Note: the PDK is modified. The flow below ran on IHP SG13G2 with a modified .lib file, in which the cells' delays, pin capacitances and power were randomly rescaled. The results are therefore not those of the original IHP SG13G2. The other PDK files (.lef, .gds, wire RC) are unchanged.

<file path="src/rtl/alu_pipe.sv">
// Pipelined ALU: single-cycle arithmetic/logic ops, start pulses, optional iterative divider.
// Define ALU_PIPE_DIV_EN to build the restoring divider and its DIV state.
module alu_pipe #(
   parameter int DATA_W = 19,
   parameter int OPC_W  = 5
) (
   input  logic              clk,
   input  logic              rst,
   input  logic              in_valid,
   output logic              in_ready,
   input  logic [OPC_W-1:0]  opcode,
   input  logic [DATA_W-1:0] operand_a,
   input  logic [DATA_W-1:0] operand_b,
   output logic              out_valid,
   input  logic              out_ready,
   output logic [DATA_W-1:0] result,
   output logic              zero_flag,
   output logic              divided_by_0,
   output logic              overflow_a,
   output logic              overflow_s,
   output logic              overflow_m,
   output logic              fft_strt,
   output logic              crypto_en
);

   localparam int MSB = DATA_W - 1;

   localparam logic [OPC_W-1:0] OP_ADD = OPC_W'(0);
   localparam logic [OPC_W-1:0] OP_SUB = OPC_W'(1);
   localparam logic [OPC_W-1:0] OP_MUL = OPC_W'(2);
   localparam logic [OPC_W-1:0] OP_DIV = OPC_W'(3);
   localparam logic [OPC_W-1:0] OP_AND = OPC_W'(4);
   localparam logic [OPC_W-1:0] OP_OR  = OPC_W'(5);
   localparam logic [OPC_W-1:0] OP_XOR = OPC_W'(6);
   localparam logic [OPC_W-1:0] OP_NOT = OPC_W'(7);
   localparam logic [OPC_W-1:0] OP_INC = OPC_W'(8);
   localparam logic [OPC_W-1:0] OP_DEC = OPC_W'(9);
   localparam logic [OPC_W-1:0] OP_FFT = OPC_W'(24);
   localparam logic [OPC_W-1:0] OP_ENC = OPC_W'(25);
   localparam logic [OPC_W-1:0] OP_DCR = OPC_W'(26);

   typedef enum logic [1:0] {IDLE, DIV, HOLD} state_t;

   state_t state_q, state_d;

   logic                accept;
   logic [DATA_W-1:0]   res_c;
   logic                dz_c, oa_c, os_c, om_c, zero_c;
   logic [2*DATA_W-1:0] prod;
   logic                div_go;
   logic                div_done;
   logic [DATA_W-1:0]   div_q_nxt;

   assign in_ready = (state_q == IDLE) && (!out_valid || out_ready);
   assign accept   = in_valid && in_ready;
   assign prod     = {{DATA_W{1'b0}}, operand_a} * {{DATA_W{1'b0}}, operand_b};

   // Single-cycle datapath; a nonzero divide only raises div_go and is resolved by the divider
   always_comb begin
      res_c = '0;
      dz_c  = 1'b0;
      oa_c  = 1'b0;
      os_c  = 1'b0;
      om_c  = 1'b0;
`ifdef ALU_PIPE_DIV_EN
      div_go = 1'b0;
`endif
      case (opcode)
         OP_ADD: begin
            res_c = operand_a + operand_b;
            oa_c  = (operand_a[MSB] == operand_b[MSB]) && (res_c[MSB] != operand_a[MSB]);
         end
         OP_SUB: begin
            res_c = operand_a - operand_b;
            os_c  = (operand_a[MSB] != operand_b[MSB]) && (res_c[MSB] != operand_a[MSB]);
         end
         OP_MUL: begin
            res_c = prod[DATA_W-1:0];
            om_c  = |prod[2*DATA_W-1:DATA_W];
         end
         OP_DIV: begin
            if (operand_b == '0) begin
               res_c = '1;
               dz_c  = 1'b1;
            end
`ifdef ALU_PIPE_DIV_EN
            else begin
               div_go = 1'b1;
            end
`endif
         end
         OP_AND: res_c = operand_a & operand_b;
         OP_OR:  res_c = operand_a | operand_b;
         OP_XOR: res_c = operand_a ^ operand_b;
         OP_NOT: res_c = ~operand_a;
         OP_INC: res_c = operand_a + DATA_W'(1);
         OP_DEC: res_c = operand_a - DATA_W'(1);
         default: res_c = '0;
      endcase
   end

   assign zero_c = (res_c == '0) && !dz_c;

`ifdef ALU_PIPE_DIV_EN
   localparam int CNT_W = $clog2(DATA_W + 1);

   logic [DATA_W-1:0] dvsr, quo, rem, rem_nxt;
   logic [DATA_W:0]   rem_sh;
   logic [CNT_W-1:0]  cnt;
   logic              ge;

   // Restoring step: shift next dividend bit into the remainder, subtract divisor if it fits
   assign rem_sh    = {rem, quo[MSB]};
   assign ge        = rem_sh >= {1'b0, dvsr};
   assign rem_nxt   = ge ? DATA_W'(rem_sh - {1'b0, dvsr}) : rem_sh[DATA_W-1:0];
   assign div_q_nxt = {quo[DATA_W-2:0], ge};
   assign div_done  = (state_q == DIV) && (cnt == CNT_W'(DATA_W - 1));

   always_ff @(posedge clk or posedge rst) begin
      if (rst) begin
         dvsr <= '0;
         quo  <= '0;
         rem  <= '0;
         cnt  <= '0;
      end else if (accept && div_go) begin
         dvsr <= operand_b;
         quo  <= operand_a;
         rem  <= '0;
         cnt  <= '0;
      end else if (state_q == DIV) begin
         quo  <= div_q_nxt;
         rem  <= rem_nxt;
         cnt  <= cnt + CNT_W'(1);
      end
   end
`else
   assign div_go    = 1'b0;
   assign div_done  = 1'b0;
   assign div_q_nxt = '0;
`endif

   always_ff @(posedge clk or posedge rst) begin
      if (rst) state_q <= IDLE;
      else     state_q <= state_d;
   end

   always_comb begin
      state_d = state_q;
      case (state_q)
         IDLE:    if (accept && div_go) state_d = DIV;
         DIV:     if (div_done) state_d = HOLD;
         HOLD:    if (out_valid && out_ready) state_d = IDLE;
         default: state_d = IDLE;
      endcase
   end

   always_ff @(posedge clk or posedge rst) begin
      if (rst) begin
         out_valid    <= 1'b0;
         result       <= '0;
         zero_flag    <= 1'b0;
         divided_by_0 <= 1'b0;
         overflow_a   <= 1'b0;
         overflow_s   <= 1'b0;
         overflow_m   <= 1'b0;
         fft_strt     <= 1'b0;
         crypto_en    <= 1'b0;
      end else begin
         // Start pulses follow acceptance only; back-pressure never stretches them
         fft_strt  <= accept && (opcode == OP_FFT);
         crypto_en <= accept && ((opcode == OP_ENC) || (opcode == OP_DCR));
         if (accept && !div_go) begin
            out_valid    <= 1'b1;
            result       <= res_c;
            zero_flag    <= zero_c;
            divided_by_0 <= dz_c;
            overflow_a   <= oa_c;
            overflow_s   <= os_c;
            overflow_m   <= om_c;
         end else if (div_done) begin
            out_valid    <= 1'b1;
            result       <= div_q_nxt;
            zero_flag    <= (div_q_nxt == '0);
            divided_by_0 <= 1'b0;
            overflow_a   <= 1'b0;
            overflow_s   <= 1'b0;
            overflow_m   <= 1'b0;
         end else if (out_valid && out_ready) begin
            out_valid <= 1'b0;
         end
      end
   end

endmodule

</file>
<file path="config.mk">
export PLATFORM = ihp-sg13g2
export DESIGN_NAME = alu_pipe
export DESIGN_NICKNAME = d
export VERILOG_FILES = /design/src/rtl/alu_pipe.sv
export SDC_FILE = /design/constraint.sdc
export NUM_CORES = 1
export LEC_CHECK = 0
export ABC_AREA = 1
export BUFFER_PORTS_ARGS = -buffer_cell sg13g2_buf_2
export CORE_MARGIN = 22
export CORE_UTILIZATION = 40
export DETAILED_ROUTE_END_ITERATION = 12
export LIB_FILES = /design/modified/sg13g2_stdcell_typ_1p20V_25C.lib
export SLEW_MARGIN = 20
export SYNTH_ARGS = -nofsm -noshare
export SYNTH_HDL_FRONTEND = slang
export SYNTH_SLANG_ARGS = --single-unit
</file>
<file path="constraint.sdc">
create_clock -name clk -period 9.9 [get_ports clk]
set_input_delay 0.99 -clock clk [delete_from_list [all_inputs] [get_ports clk]]
set_output_delay 0.99 -clock clk [all_outputs]
set_load 0.1 [all_outputs]
</file>
<file path="ihp-sg13g2_excerpts/config.mk">
# Some lines of ihp-sg13g2/config.mk
# A value set with ?= is a default, which the design's own settings replace.
export DONT_USE_CELLS += \
sg13g2_lgcp_1 \
sg13g2_sighold \
sg13g2_slgcp_1 \
sg13g2_dfrbp_2
export MIN_ROUTING_LAYER    ?= Metal2
export MAX_ROUTING_LAYER    ?= Metal5
</file>
<file path="ihp-sg13g2_excerpts/tech.lef">
# Some lines of ihp-sg13g2/lef/sg13g2_tech.lef
LAYER Metal1
  TYPE ROUTING ;
  DIRECTION HORIZONTAL ;
  PITCH 0.42 ;
  WIDTH 0.16 ;
END Metal1
LAYER Metal2
  TYPE ROUTING ;
  DIRECTION VERTICAL ;
  PITCH 0.48 ;
  WIDTH 0.20 ;
END Metal2
LAYER Metal3
  TYPE ROUTING ;
  DIRECTION HORIZONTAL ;
  PITCH 0.42 ;
  WIDTH 0.20 ;
END Metal3
LAYER Metal4
  TYPE ROUTING ;
  DIRECTION VERTICAL ;
  PITCH 0.48 ;
  WIDTH 0.20 ;
END Metal4
LAYER Metal5
  TYPE ROUTING ;
  DIRECTION HORIZONTAL ;
  PITCH 0.42 ;
  WIDTH 0.20 ;
END Metal5
# Some lines of ihp-sg13g2/lef/sg13g2_stdcell.lef
SITE CoreSite
  CLASS CORE ;
  SIZE 0.48 BY 3.78 ;
END CoreSite
</file>
<file path="ihp-sg13g2_excerpts/setRC.tcl">
# Some lines of ihp-sg13g2/setRC.tcl
# kohm/um and pF/um, for estimates until the routed wires are extracted.
set_layer_rc -layer Metal2 -resistance 2.53519E-03 -capacitance 1.69121E-04
set_layer_rc -layer Metal3 -resistance 1.54329E-03 -capacitance 1.82832E-04
set_layer_rc -layer Metal4 -resistance 6.31424E-04 -capacitance 1.66454E-04
set_layer_rc -layer Metal5 -resistance 6.84051E-04 -capacitance 8.57431E-05
set_wire_rc -signal -resistance 2.07259E-03 -capacitance 1.73072E-04
set_wire_rc -clock -resistance 2.48603E-03 -capacitance 1.44812E-04
</file>
<file path="ihp-sg13g2_excerpts/modified/cells.lib">
/* modified .lib: these are not the original PDK's values */
/* Excerpt of the modified library that the flow read. Cells: for some kinds of gate, the type with
   the most instances after synthesis. It also covers part of the worst setup path after synthesis.
   Delay tables are given for some arcs of that path, cut to the rows and columns near its slews and
   loads. Of an arc's conditions, only those that set its delay on the path are kept. The other
   tables are samples, cut to their first index points. Other cells, attributes and tables are
   omitted. */
/* /design/modified/sg13g2_stdcell_typ_1p20V_25C.lib (modified) */
library (sg13g2_stdcell_typ_1p20V_25C) {
  delay_model : table_lookup;
  capacitive_load_unit (1,pf);
  leakage_power_unit : "1pW";
  time_unit : "1ns";
  voltage_unit : "1V";
  nom_voltage : 1.2;
  power_lut_template (POWER_7x7ds1) {
    variable_1 : input_transition_time;
    variable_2 : total_output_net_capacitance;
  }
  lu_table_template (TIMING_DELAY_7x7ds1) {
    variable_1 : input_net_transition;
    variable_2 : total_output_net_capacitance;
  }
  cell (sg13g2_a21o_1) {
    area : 12.7008;
    cell_leakage_power : 71.2332;
    pin (X) {
      direction : "output";
      function : "((A1*A2)+B1)";
    }
    pin (A1) {
      direction : "input";
      capacitance : 0.00260888;
      rise_capacitance : 0.00260158;
      fall_capacitance : 0.00261618;
    }
    pin (A2) {
      direction : "input";
      capacitance : 0.00269505;
      rise_capacitance : 0.00273733;
      fall_capacitance : 0.00265275;
    }
    pin (B1) {
      direction : "input";
      capacitance : 0.00252636;
      rise_capacitance : 0.00258812;
      fall_capacitance : 0.00246462;
    }
  }
  cell (sg13g2_a21oi_2) {
    area : 14.5152;
    pin (Y) {
      direction : "output";
      function : "!((A1*A2)+B1)";
      timing () {
        related_pin : "A1";
        timing_sense : negative_unate;
        timing_type : combinational;
        cell_fall (TIMING_DELAY_7x7ds1) {
          index_1 ("0.0186, 0.0966, 0.174, 0.3294");
          index_2 ("0.001, 0.0468, 0.078");
          values ( \
            "0.0541418, 0.200443, 0.296737", \
            "0.0955858, 0.26349, 0.360476", \
            "0.120998, 0.318734, 0.421303", \
            "0.155922, 0.406301, 0.525821" \
          );
        }
      }
    }
    pin (A1) {
      direction : "input";
      capacitance : 0.00558052;
      rise_capacitance : 0.00552779;
      fall_capacitance : 0.00563324;
    }
    pin (A2) {
      direction : "input";
      capacitance : 0.00583707;
      rise_capacitance : 0.00592451;
      fall_capacitance : 0.00574963;
    }
    pin (B1) {
      direction : "input";
      capacitance : 0.00541451;
      rise_capacitance : 0.00555038;
      fall_capacitance : 0.00527862;
    }
  }
  cell (sg13g2_and2_1) {
    area : 9.072;
    cell_leakage_power : 63.3006;
    pin (X) {
      direction : "output";
      function : "(A*B)";
      timing () {
        related_pin : "A";
        timing_sense : positive_unate;
        timing_type : combinational;
        cell_fall (TIMING_DELAY_7x7ds1) {
          index_1 ("0.0186, 0.0966");
          index_2 ("0.001, 0.0234");
          values ( \
            "0.046232, 0.0920844", \
            "0.0737488, 0.120744" \
          );
        }
      }
    }
    pin (A) {
      direction : "input";
      capacitance : 0.00231373;
      rise_capacitance : 0.00231538;
      fall_capacitance : 0.00231207;
    }
    pin (B) {
      direction : "input";
      capacitance : 0.00230787;
      rise_capacitance : 0.00235644;
      fall_capacitance : 0.00225929;
    }
  }
  cell (sg13g2_buf_1) {
    area : 7.2576;
    cell_leakage_power : 38.6109;
    pin (X) {
      direction : "output";
      function : "A";
    }
    pin (A) {
      direction : "input";
      capacitance : 0.00233129;
      rise_capacitance : 0.00236151;
      fall_capacitance : 0.00230107;
    }
  }
  cell (sg13g2_buf_16) {
    area : 45.36;
    pin (X) {
      direction : "output";
      function : "A";
      timing () {
        related_pin : "A";
        timing_sense : positive_unate;
        timing_type : combinational;
        cell_fall (TIMING_DELAY_7x7ds1) {
          index_1 ("0.0186, 0.0966");
          index_2 ("0.001, 0.3744, 0.624");
          values ( \
            "0.0574418, 0.1179, 0.150434", \
            "0.0911429, 0.152778, 0.185232" \
          );
        }
      }
    }
    pin (A) {
      direction : "input";
      capacitance : 0.0175614;
      rise_capacitance : 0.0178559;
      fall_capacitance : 0.0172669;
    }
  }
  cell (sg13g2_dfrbpq_1) {
    area : 48.9888;
    cell_leakage_power : 372.677;
    pin (Q) {
      direction : "output";
      function : "IQ";
      timing () {
        related_pin : "CLK";
        timing_sense : non_unate;
        timing_type : rising_edge;
        cell_rise (TIMING_DELAY_7x7ds1) {
          index_1 ("0.0186, 0.0966, 0.174");
          index_2 ("0.001, 0.0234, 0.039");
          values ( \
            "0.132865, 0.188323, 0.225141", \
            "0.164801, 0.220747, 0.257664", \
            "0.186619, 0.242462, 0.27937" \
          );
        }
      }
    }
    pin (CLK) {
      direction : "input";
      capacitance : 0.00310204;
      rise_capacitance : 0.00332567;
      fall_capacitance : 0.00284114;
    }
    pin (D) {
      direction : "input";
      capacitance : 0.00158997;
      rise_capacitance : 0.00157867;
      fall_capacitance : 0.00160129;
    }
    pin (RESET_B) {
      direction : "input";
      capacitance : 0.00569706;
      rise_capacitance : 0.00570818;
      fall_capacitance : 0.00568779;
    }
    ff (IQ,IQN) {
      clear : "RESET_B'";
      clocked_on : "CLK";
      next_state : "D";
    }
  }
  cell (sg13g2_inv_1) {
    area : 5.4432;
    cell_leakage_power : 48.5125;
    pin (Y) {
      direction : "output";
      function : "!(A)";
    }
    pin (A) {
      direction : "input";
      capacitance : 0.00232263;
      rise_capacitance : 0.00236455;
      fall_capacitance : 0.00228073;
    }
  }
  cell (sg13g2_inv_8) {
    area : 18.144;
    pin (Y) {
      direction : "output";
      function : "!(A)";
      timing () {
        related_pin : "A";
        timing_sense : negative_unate;
        timing_type : combinational;
        cell_rise (TIMING_DELAY_7x7ds1) {
          index_1 ("0.0186, 0.0966, 0.174");
          index_2 ("0.001, 0.1872");
          values ( \
            "0.0251508, 0.130327", \
            "0.0462764, 0.195603", \
            "0.0563691, 0.247421" \
          );
        }
      }
    }
    pin (A) {
      direction : "input";
      capacitance : 0.0181851;
      rise_capacitance : 0.0185102;
      fall_capacitance : 0.0178599;
    }
  }
  cell (sg13g2_mux2_1) {
    area : 18.144;
    cell_leakage_power : 91.1454;
    pin (X) {
      direction : "output";
      function : "(!S*A0)+(S*A1)";
      timing () {
        related_pin : "A0";
        timing_sense : positive_unate;
        timing_type : combinational;
        cell_rise (TIMING_DELAY_7x7ds1) {
          index_1 ("0.0186, 0.0966, 0.174");
          index_2 ("0.001, 0.0234, 0.039");
          values ( \
            "0.0964255, 0.182619, 0.236797", \
            "0.13977, 0.226369, 0.280665", \
            "0.169266, 0.256955, 0.311426" \
          );
        }
      }
    }
    pin (A0) {
      direction : "input";
      capacitance : 0.00289177;
      rise_capacitance : 0.00293593;
      fall_capacitance : 0.0028476;
    }
    pin (A1) {
      direction : "input";
      capacitance : 0.00299999;
      rise_capacitance : 0.00304398;
      fall_capacitance : 0.00295601;
    }
    pin (S) {
      direction : "input";
      capacitance : 0.00525232;
      rise_capacitance : 0.00530045;
      fall_capacitance : 0.00520419;
    }
  }
  cell (sg13g2_nand2_1) {
    area : 7.2576;
    cell_leakage_power : 51.1847;
    pin (Y) {
      direction : "output";
      function : "!(A*B)";
      internal_power () {
        related_pin : "B";
        rise_power (POWER_7x7ds1) {
          index_1 ("0.0186, 0.0966, 0.174");
          index_2 ("0.001, 0.0234");
          values ( \
            "0.00120843, 0.00129983", \
            "0.00111393, 0.0012155", \
            "0.001186, 0.0011773" \
          );
        }
      }
    }
    pin (A) {
      direction : "input";
      capacitance : 0.0031168;
      rise_capacitance : 0.00316185;
      fall_capacitance : 0.00307176;
    }
    pin (B) {
      direction : "input";
      capacitance : 0.00321637;
      rise_capacitance : 0.00334371;
      fall_capacitance : 0.00308902;
    }
  }
  cell (sg13g2_nand3_1) {
    area : 9.072;
    pin (Y) {
      direction : "output";
      function : "!(A*B*C)";
      timing () {
        related_pin : "A";
        timing_sense : negative_unate;
        timing_type : combinational;
        cell_fall (TIMING_DELAY_7x7ds1) {
          index_1 ("0.0186, 0.0966");
          index_2 ("0.001, 0.0234");
          values ( \
            "0.0439296, 0.180243", \
            "0.0694206, 0.217081" \
          );
        }
      }
    }
    pin (A) {
      direction : "input";
      capacitance : 0.00311015;
      rise_capacitance : 0.003149;
      fall_capacitance : 0.0030713;
    }
    pin (B) {
      direction : "input";
      capacitance : 0.00325025;
      rise_capacitance : 0.0033641;
      fall_capacitance : 0.0031364;
    }
    pin (C) {
      direction : "input";
      capacitance : 0.0032175;
      rise_capacitance : 0.00334827;
      fall_capacitance : 0.00308674;
    }
  }
  cell (sg13g2_nor2_1) {
    area : 7.2576;
    cell_leakage_power : 52.2418;
    pin (Y) {
      direction : "output";
      function : "!(A+B)";
      internal_power () {
        related_pin : "B";
        rise_power (POWER_7x7ds1) {
          index_1 ("0.0186, 0.0966, 0.174");
          index_2 ("0.001, 0.0234, 0.039");
          values ( \
            "0.00193233, 0.00229375, 0.00229592", \
            "0.00186016, 0.00207464, 0.00210536", \
            "0.00199346, 0.0020555, 0.00207197" \
          );
        }
      }
    }
    pin (A) {
      direction : "input";
      capacitance : 0.00279743;
      rise_capacitance : 0.00277121;
      fall_capacitance : 0.00282365;
    }
    pin (B) {
      direction : "input";
      capacitance : 0.00268554;
      rise_capacitance : 0.00275335;
      fall_capacitance : 0.00261771;
    }
  }
  cell (sg13g2_nor2b_2) {
    area : 12.7008;
    pin (Y) {
      direction : "output";
      function : "!(A+!B_N)";
      timing () {
        related_pin : "B_N";
        timing_sense : positive_unate;
        timing_type : combinational;
        cell_rise (TIMING_DELAY_7x7ds1) {
          index_1 ("0.0186, 0.0966");
          index_2 ("0.001, 0.0468, 0.078");
          values ( \
            "0.0903409, 0.246079, 0.349347", \
            "0.134072, 0.289946, 0.393541" \
          );
        }
      }
    }
    pin (A) {
      direction : "input";
      capacitance : 0.00521792;
      rise_capacitance : 0.00536174;
      fall_capacitance : 0.0050741;
    }
    pin (B_N) {
      direction : "input";
      capacitance : 0.00246603;
      rise_capacitance : 0.00250702;
      fall_capacitance : 0.00242505;
    }
  }
  cell (sg13g2_o21ai_1) {
    area : 9.072;
    cell_leakage_power : 84.8488;
    pin (Y) {
      direction : "output";
      function : "!((A1+A2)*B1)";
      timing () {
        related_pin : "A2";
        timing_sense : negative_unate;
        timing_type : combinational;
        cell_rise (TIMING_DELAY_7x7ds1) {
          index_1 ("0.0186, 0.0966, 0.174");
          index_2 ("0.001, 0.0234");
          values ( \
            "0.0848015, 0.313728", \
            "0.127451, 0.365388", \
            "0.157386, 0.415853" \
          );
        }
      }
    }
    pin (A1) {
      direction : "input";
      capacitance : 0.00276467;
      rise_capacitance : 0.00284063;
      fall_capacitance : 0.00268871;
    }
    pin (A2) {
      direction : "input";
      capacitance : 0.00273929;
      rise_capacitance : 0.00289258;
      fall_capacitance : 0.002586;
    }
    pin (B1) {
      direction : "input";
      capacitance : 0.0026319;
      rise_capacitance : 0.00270569;
      fall_capacitance : 0.0025581;
    }
  }
  cell (sg13g2_or2_1) {
    area : 9.072;
    cell_leakage_power : 79.2775;
    pin (X) {
      direction : "output";
      function : "(A+B)";
      timing () {
        related_pin : "A";
        timing_sense : positive_unate;
        timing_type : combinational;
        cell_rise (TIMING_DELAY_7x7ds1) {
          index_1 ("0.0186, 0.0966, 0.174");
          index_2 ("0.001, 0.0234");
          values ( \
            "0.0648217, 0.140692", \
            "0.10756, 0.184032", \
            "0.135122, 0.212594" \
          );
        }
      }
    }
    pin (A) {
      direction : "input";
      capacitance : 0.00244406;
      rise_capacitance : 0.00243471;
      fall_capacitance : 0.00245341;
    }
    pin (B) {
      direction : "input";
      capacitance : 0.00227415;
      rise_capacitance : 0.00232547;
      fall_capacitance : 0.00222282;
    }
  }
  cell (sg13g2_xnor2_1) {
    area : 14.5152;
    pin (Y) {
      direction : "output";
      function : "!(A^B)";
      timing () {
        related_pin : "B";
        timing_sense : positive_unate;
        timing_type : combinational;
        when : "A";
        cell_rise (TIMING_DELAY_7x7ds1) {
          index_1 ("0.174, 0.3294");
          index_2 ("0.001, 0.0234");
          values ( \
            "0.105861, 0.166086", \
            "0.132095, 0.194493" \
          );
        }
      }
    }
    pin (A) {
      direction : "input";
      capacitance : 0.00483474;
      rise_capacitance : 0.00486328;
      fall_capacitance : 0.0048062;
    }
    pin (B) {
      direction : "input";
      capacitance : 0.00437595;
      rise_capacitance : 0.00439426;
      fall_capacitance : 0.00435763;
    }
  }
  cell (sg13g2_xor2_1) {
    area : 14.5152;
    cell_leakage_power : 92.4085;
    pin (X) {
      direction : "output";
      function : "(A^B)";
      internal_power () {
        related_pin : "B";
        rise_power (POWER_7x7ds1) {
          index_1 ("0.0186, 0.0966, 0.174");
          index_2 ("0.001, 0.0234");
          values ( \
            "0.00734733, 0.00691441", \
            "0.00662679, 0.00656939", \
            "0.00646586, 0.00648776" \
          );
        }
      }
    }
    pin (A) {
      direction : "input";
      capacitance : 0.00494093;
      rise_capacitance : 0.00499974;
      fall_capacitance : 0.00488212;
    }
    pin (B) {
      direction : "input";
      capacitance : 0.00441662;
      rise_capacitance : 0.00448642;
      fall_capacitance : 0.00434683;
    }
  }
}
</file>
(results with the modified .lib)
# Cells and area after synthesis, for the excerpt's cell types
[synth_cells_by_type]
columns = ["lib_cell", "count", "area_um2"]
rows = [
  ["nand2_1", 519, 3766.7],
  ["xor2_1", 515, 7475.3],
  ["nor2_1", 406, 2946.6],
  ["inv_1", 214, 1164.8],
  ["xnor2_1", 194, 2815.9],
  ["o21ai_1", 172, 1560.4],
  ["and2_1", 161, 1460.6],
  ["a21o_1", 148, 1879.7],
  ["buf_1", 68, 493.5],
  ["nand3_1", 47, 426.4],
  ["dfrbpq_1", 27, 1322.7],
  ["or2_1", 13, 117.9],
  ["mux2_1", 12, 217.7],
  ["a21oi_2", 12, 174.2],
  ["buf_16", 4, 181.4],
  ["inv_8", 1, 18.1],
  ["nor2b_2", 1, 12.7],
  ["other types (20)", 310, 3297.3],
  ["total", 2824, 29332.1],
]

# Cell delays on the worst setup path before layout
# OpenSTA, ideal clock, no wires.
[synth_path_start]
path_kind = "input to register"
input_arrival_ns = 0.9900
[synth_path_arcs]
columns = ["lib_cell", "pins", "edges", "input_transition_ns", "output_load_pF", "arc_delay_ns"]
rows = [
  ["buf_16", "A to X", "fall to fall", 0.0000, 0.0418, 0.0560],
  ["inv_8", "A to Y", "fall to rise", 0.0211, 0.0198, 0.0366],
  ["nand2_2", "B to Y", "rise to fall", 0.0283, 0.0088, 0.0537],
  ["nand2_2", "A to Y", "fall to rise", 0.0397, 0.0139, 0.0460],
  ["nor2_2", "B to Y", "rise to fall", 0.0496, 0.0078, 0.0440],
  ["nor2_2", "B to Y", "fall to rise", 0.0319, 0.0084, 0.0667],
  ["nor2_2", "B to Y", "rise to fall", 0.0630, 0.0074, 0.0480],
  ["nor2_2", "B to Y", "fall to rise", 0.0488, 0.0109, 0.0823],
  ["a21oi_2", "A1 to Y", "rise to fall", 0.0772, 0.0081, 0.1103],
  ["o21ai_1", "A2 to Y", "fall to rise", 0.0790, 0.0099, 0.2118],
  ["a21oi_2", "A1 to Y", "rise to fall", 0.2008, 0.0081, 0.1590],
  ["o21ai_1", "A2 to Y", "fall to rise", 0.1093, 0.0113, 0.2432],
  ["[... 6 more ...]", "--", "--", "--", "--", "--"],
  ["a21oi_2", "A1 to Y", "rise to fall", 0.2238, 0.0083, 0.1663],
  ["o21ai_1", "A2 to Y", "fall to rise", 0.1151, 0.0112, 0.2453],
  ["nand2_2", "A to Y", "rise to fall", 0.2240, 0.0059, 0.0827],
  ["nand2_2", "A to Y", "fall to rise", 0.0624, 0.0080, 0.0430],
  ["o21ai_1", "A2 to Y", "rise to fall", 0.0376, 0.0075, 0.1062],
  ["o21ai_1", "A2 to Y", "fall to rise", 0.0984, 0.0104, 0.2287],
  ["xnor2_1", "B to Y", "rise to rise", 0.2106, 0.0029, 0.1172],
  ["o21ai_1", "A2 to Y", "rise to fall", 0.0748, 0.0050, 0.1081],
  ["nor2_2", "B to Y", "fall to rise", 0.0774, 0.0025, 0.0596],
  ["nor2b_2", "B_N to Y", "rise to rise", 0.0461, 0.0065, 0.1245],
  ["nand3_1", "A to Y", "rise to fall", 0.0549, 0.0023, 0.0641],
  ["and2_1", "A to X", "fall to fall", 0.0507, 0.0016, 0.0588],
]
[synth_capture]
arrival_time_ns = 4.5506
required_time_ns = 9.8016
path_slack_ns = 5.2510

(results with the modified .lib)
==> results by group <==
Run status
  • Outcome: complete, no violations

Global routing
  • Overflow left after global routing: 0
  • Overall global routing resource usage: 0.0936
  • Number of global-route vias before repair: 16605
  • Global-route wire length before repair: 110000 um
  • Largest net degree at the start of global routing: 9
  • Initial antenna violation count: 0

Yosys
  • Largest cells by area after synthesis: xor2_1 25%, nand2_1 13%, nor2_1 10%
  • Mapped Cells: 2824
  • Sequential fraction of the synthesis area: 0.0451
  • Distinct cells, synth: 37
  • Mapped Nets: 2871
  • Synthesized flop and latch total: 27
  • Mapped Avg Cell Area: 10.4 um^2
  • Syn. warnings: 1
  • Yosys top cell by area: xor2_1
  • Ys flop type: dfrbpq_1
  • Top-area cell type share of the netlist area: 0.255
  • Syn Std Cell Area: around 0.029 mm^2

Route
  • Wire length after detailed routing: between 70000 and 80000 um
  • DR pass1 iterations: 5
  • DR vias: between 15000 and 20000
  • Metal3 Wirelength: 33400 um
  • Metal4 wire length: 3760 um
  • Via density: 5.90
  • DRC Markers: 0
  • DRC marker count from the first detailed-route iteration: 1001
  • Detail Route Antenna Nets: 0
  • Routed len/inst: 25.0 um
  • Top layer in use: Metal5
  • Length of routed wiring on Metal2: ~35000 um

Timing
  • Fin. Hold Viols: 0
  • Min Clock Period, post-route: 5.76 ns
  • Min setup slack post-route: 4.14 ns
  • Pins over their fanout limit: 0
  • Setup Skew: 0.00167 ns
  • RSZ-0062 raised after global routing: no
  • Final Setup Violations: 0
  • Slew headroom: 0.739
  • Slew Viols, Final: 0
  • Worst-margin pin slew: 0.654 ns
  • Part of the cycle the worst path needs: 0.582
  • Setup tns final: 0 ns
  • Max Clock Freq: 0.174 GHz

Clock tree
  • Post-CTS Setup Bufs: 0
  • CTS Buffer Depth: 2
  • Clock Pin Slew Worst Setup and Hold Paths: 0.03 ns
  • Num CTS Buffers: 5
  • Hold Buf Count CTS: 0
  • Clock latency on the worst-skew pair: between 0.1 and 0.15 ns
  • Root Buffer: buf_8
  • CTS tree: built
  • CTS-repair resized insts: 0
  • CTS Sinks: 27
  • Htree depth: 2

Setup path
  • Critical path endpoint category: flop
  • RR Startpoint: out_valid
  • CP Data Arrival Time: 5.79 ns
  • FF-to-FF setup slack: 7.50 ns
  • R2r endpoint: zero_flag
  • Worst-case reg-to-reg path depth: 15
  • Setup CP Type: input pin to flop
  • Crit start category: input pin
  • Crit-path max cell delay: 0.30 ns
  • Critical path fanouts, max: 8
  • CP max stage cell: buf_1
  • Critical Path RT: 9.93 ns
  • Crit path top cell by count: o21ai_1

Floorplan
  • Cell row count: 71
  • Tap Count: 0
  • Num ports: 75
  • Core area: 0.0727 mm^2
  • Die H: 315 um
  • Chip Width: 315 um
  • Die area: 0.0991 mm^2
  • Initial Utilization: 0.404

Power
  • Clock share of power: 0.016
  • Maximum vdd drop: ~13000 uV
  • Net Sw Power: 0.00208 W
  • Internal power consumption: 0.00163 W
  • Pwr/cell area: about 130 mW/mm^2
  • Switching share of power: 0.561
  • Lkg Pwr: 1800 nW
  • Combinational cell fraction of total power: 0.948
  • Flop pwr share: 0.035

Finish
  • Most frequent cells in the layout: 519 x nand2_1, 515 x xor2_1, 406 x nor2_1
  • Post-route cell area: 0.0296 mm^2
  • Layout area overhead: 1.02%
  • Antenna Cells: 0
  • Layout cell share with drive strength beyond 1: 0.0424
  • Commonest non-fill, non-tap cell in the layout: nand2_1
  • Post-layout nets: 2947
  • Layout Utilization: 0.408

Run
  • Max cap viols: 0

Placement
  • Placer Congestion: 0.553
  • Post-DP HPWL: between 60000 and 70000 um
  • Pre-CTS setup slack: approximately 4.1 ns
  • DP Area: between 0.02 and 0.03 mm^2
  • Buffers on Ports: 74

Min path
  • Worst Hold Class: flop to flop
  • Hold Path Depth: 2
  • Hold endpoint: overflow_m
  • Hold Crit Start: overflow_m
-- state kept, by name, indices dropped and copies added, names as in the netlist --
name	cells
crypto_en	1
zero_flag	1
overflow_m	1
divided_by_0	1
out_valid	1
fft_strt	1
result	19
overflow_a	1
overflow_s	1
-- layout make-up --
cell class	instances	area (um^2)
timing repair buffer	187	1490
sequential	27	1320
clock buffer	6	127
multi-input combinational	2450	25400
fill	4897	43000
inverter	229	1320
-- per-stage QoR --
step           hold WS [ns]  power, W  std cells
5_1_grt               0.286   0.00414       2899
4_1_cts               0.270   0.00372       2899
2_1_floorplan         0.484   0.00311       2824
6_report              0.266   0.00371       2899
3_3_place_gp          0.258   0.00362       2893
3_5_place_dp          0.263   0.00365       2893
-- cells in the mapped netlist (2+ instances only) --
library cell,count
nor2_1,406
a21o_1,148
nand3b_1,9
nand3_1,47
xor2_1,515
buf_2,16
buf_1,68
nand4_1,17
nand2_1,519
buf_4,23
and3_1,5
nand2_2,7
nor4_1,8
or2_1,13
nor3_1,26
xnor2_1,194
inv_1,214
o21ai_1,172
a21oi_2,12
and2_1,161
a22oi_1,35
nand2b_1,48
a21oi_1,39
nor2b_1,37
buf_16,4
nor2_2,7
a221oi_1,10
mux2_1,12
inv_2,11
inv_4,2
buf_8,7
dfrbpq_1,27
-- logic make-up (layout without fill, tap and decap cells) --
kind of cell | after synthesis | after routing | share of synthesized area
muxes | 12 | 12 | 0.00742
DFF | 27 | 27 | 0.0451
and+or+nand+nor | 1313 | 1313 | 0.354
xor gates and xnor gates | 709 | 709 | 0.351
AOI/OAI and AO/OA | 416 | 416 | 0.153
buffers and inverters | 347 | 422 | 0.0899
-- power by group through the flow --
stage	Combinational (W)	Clock (W)	Sequential [W]
4_1_cts	0.00353	0.0000593	0.000132
2_1_floorplan	0.00292	0	0.000194
5_1_grt	0.00394	0.0000624	0.000133
6_report	0.00352	0.0000604	0.000132
3_3_place_gp	0.00349	0	0.000132
3_5_place_dp	0.00352	0	0.000133
-- routing by layer --
layer | vias up | global-route usage
Metal2 | 7637 | 0.219
Metal1 | 8964 | -
Metal5 | - | 0
Metal3 | 506 | 0.160
Metal4 | 10 | 0.000692
-- worst max path at each step --
stage,from,end,slack [ns],cells past startpoint
floorplan,operand_b[1],result[18],5.25,30
global placement,operand_b[3],overflow_m,4.23,44
detailed placement,operand_a[1],zero_flag,4.10,32
CTS,operand_a[1],zero_flag,4.22,32
global route,operand_b[3],overflow_m,3.61,46
finish,operand_a[1],zero_flag,4.14,32
-- critical path: cells and delay by family --
family	cells	cell delay (ns)
buf+inv	6	0.90
compound gates	13	2.51
xor+xnor	1	0.07
simple gates	12	1.30
(Power assumes the default switching activity.)
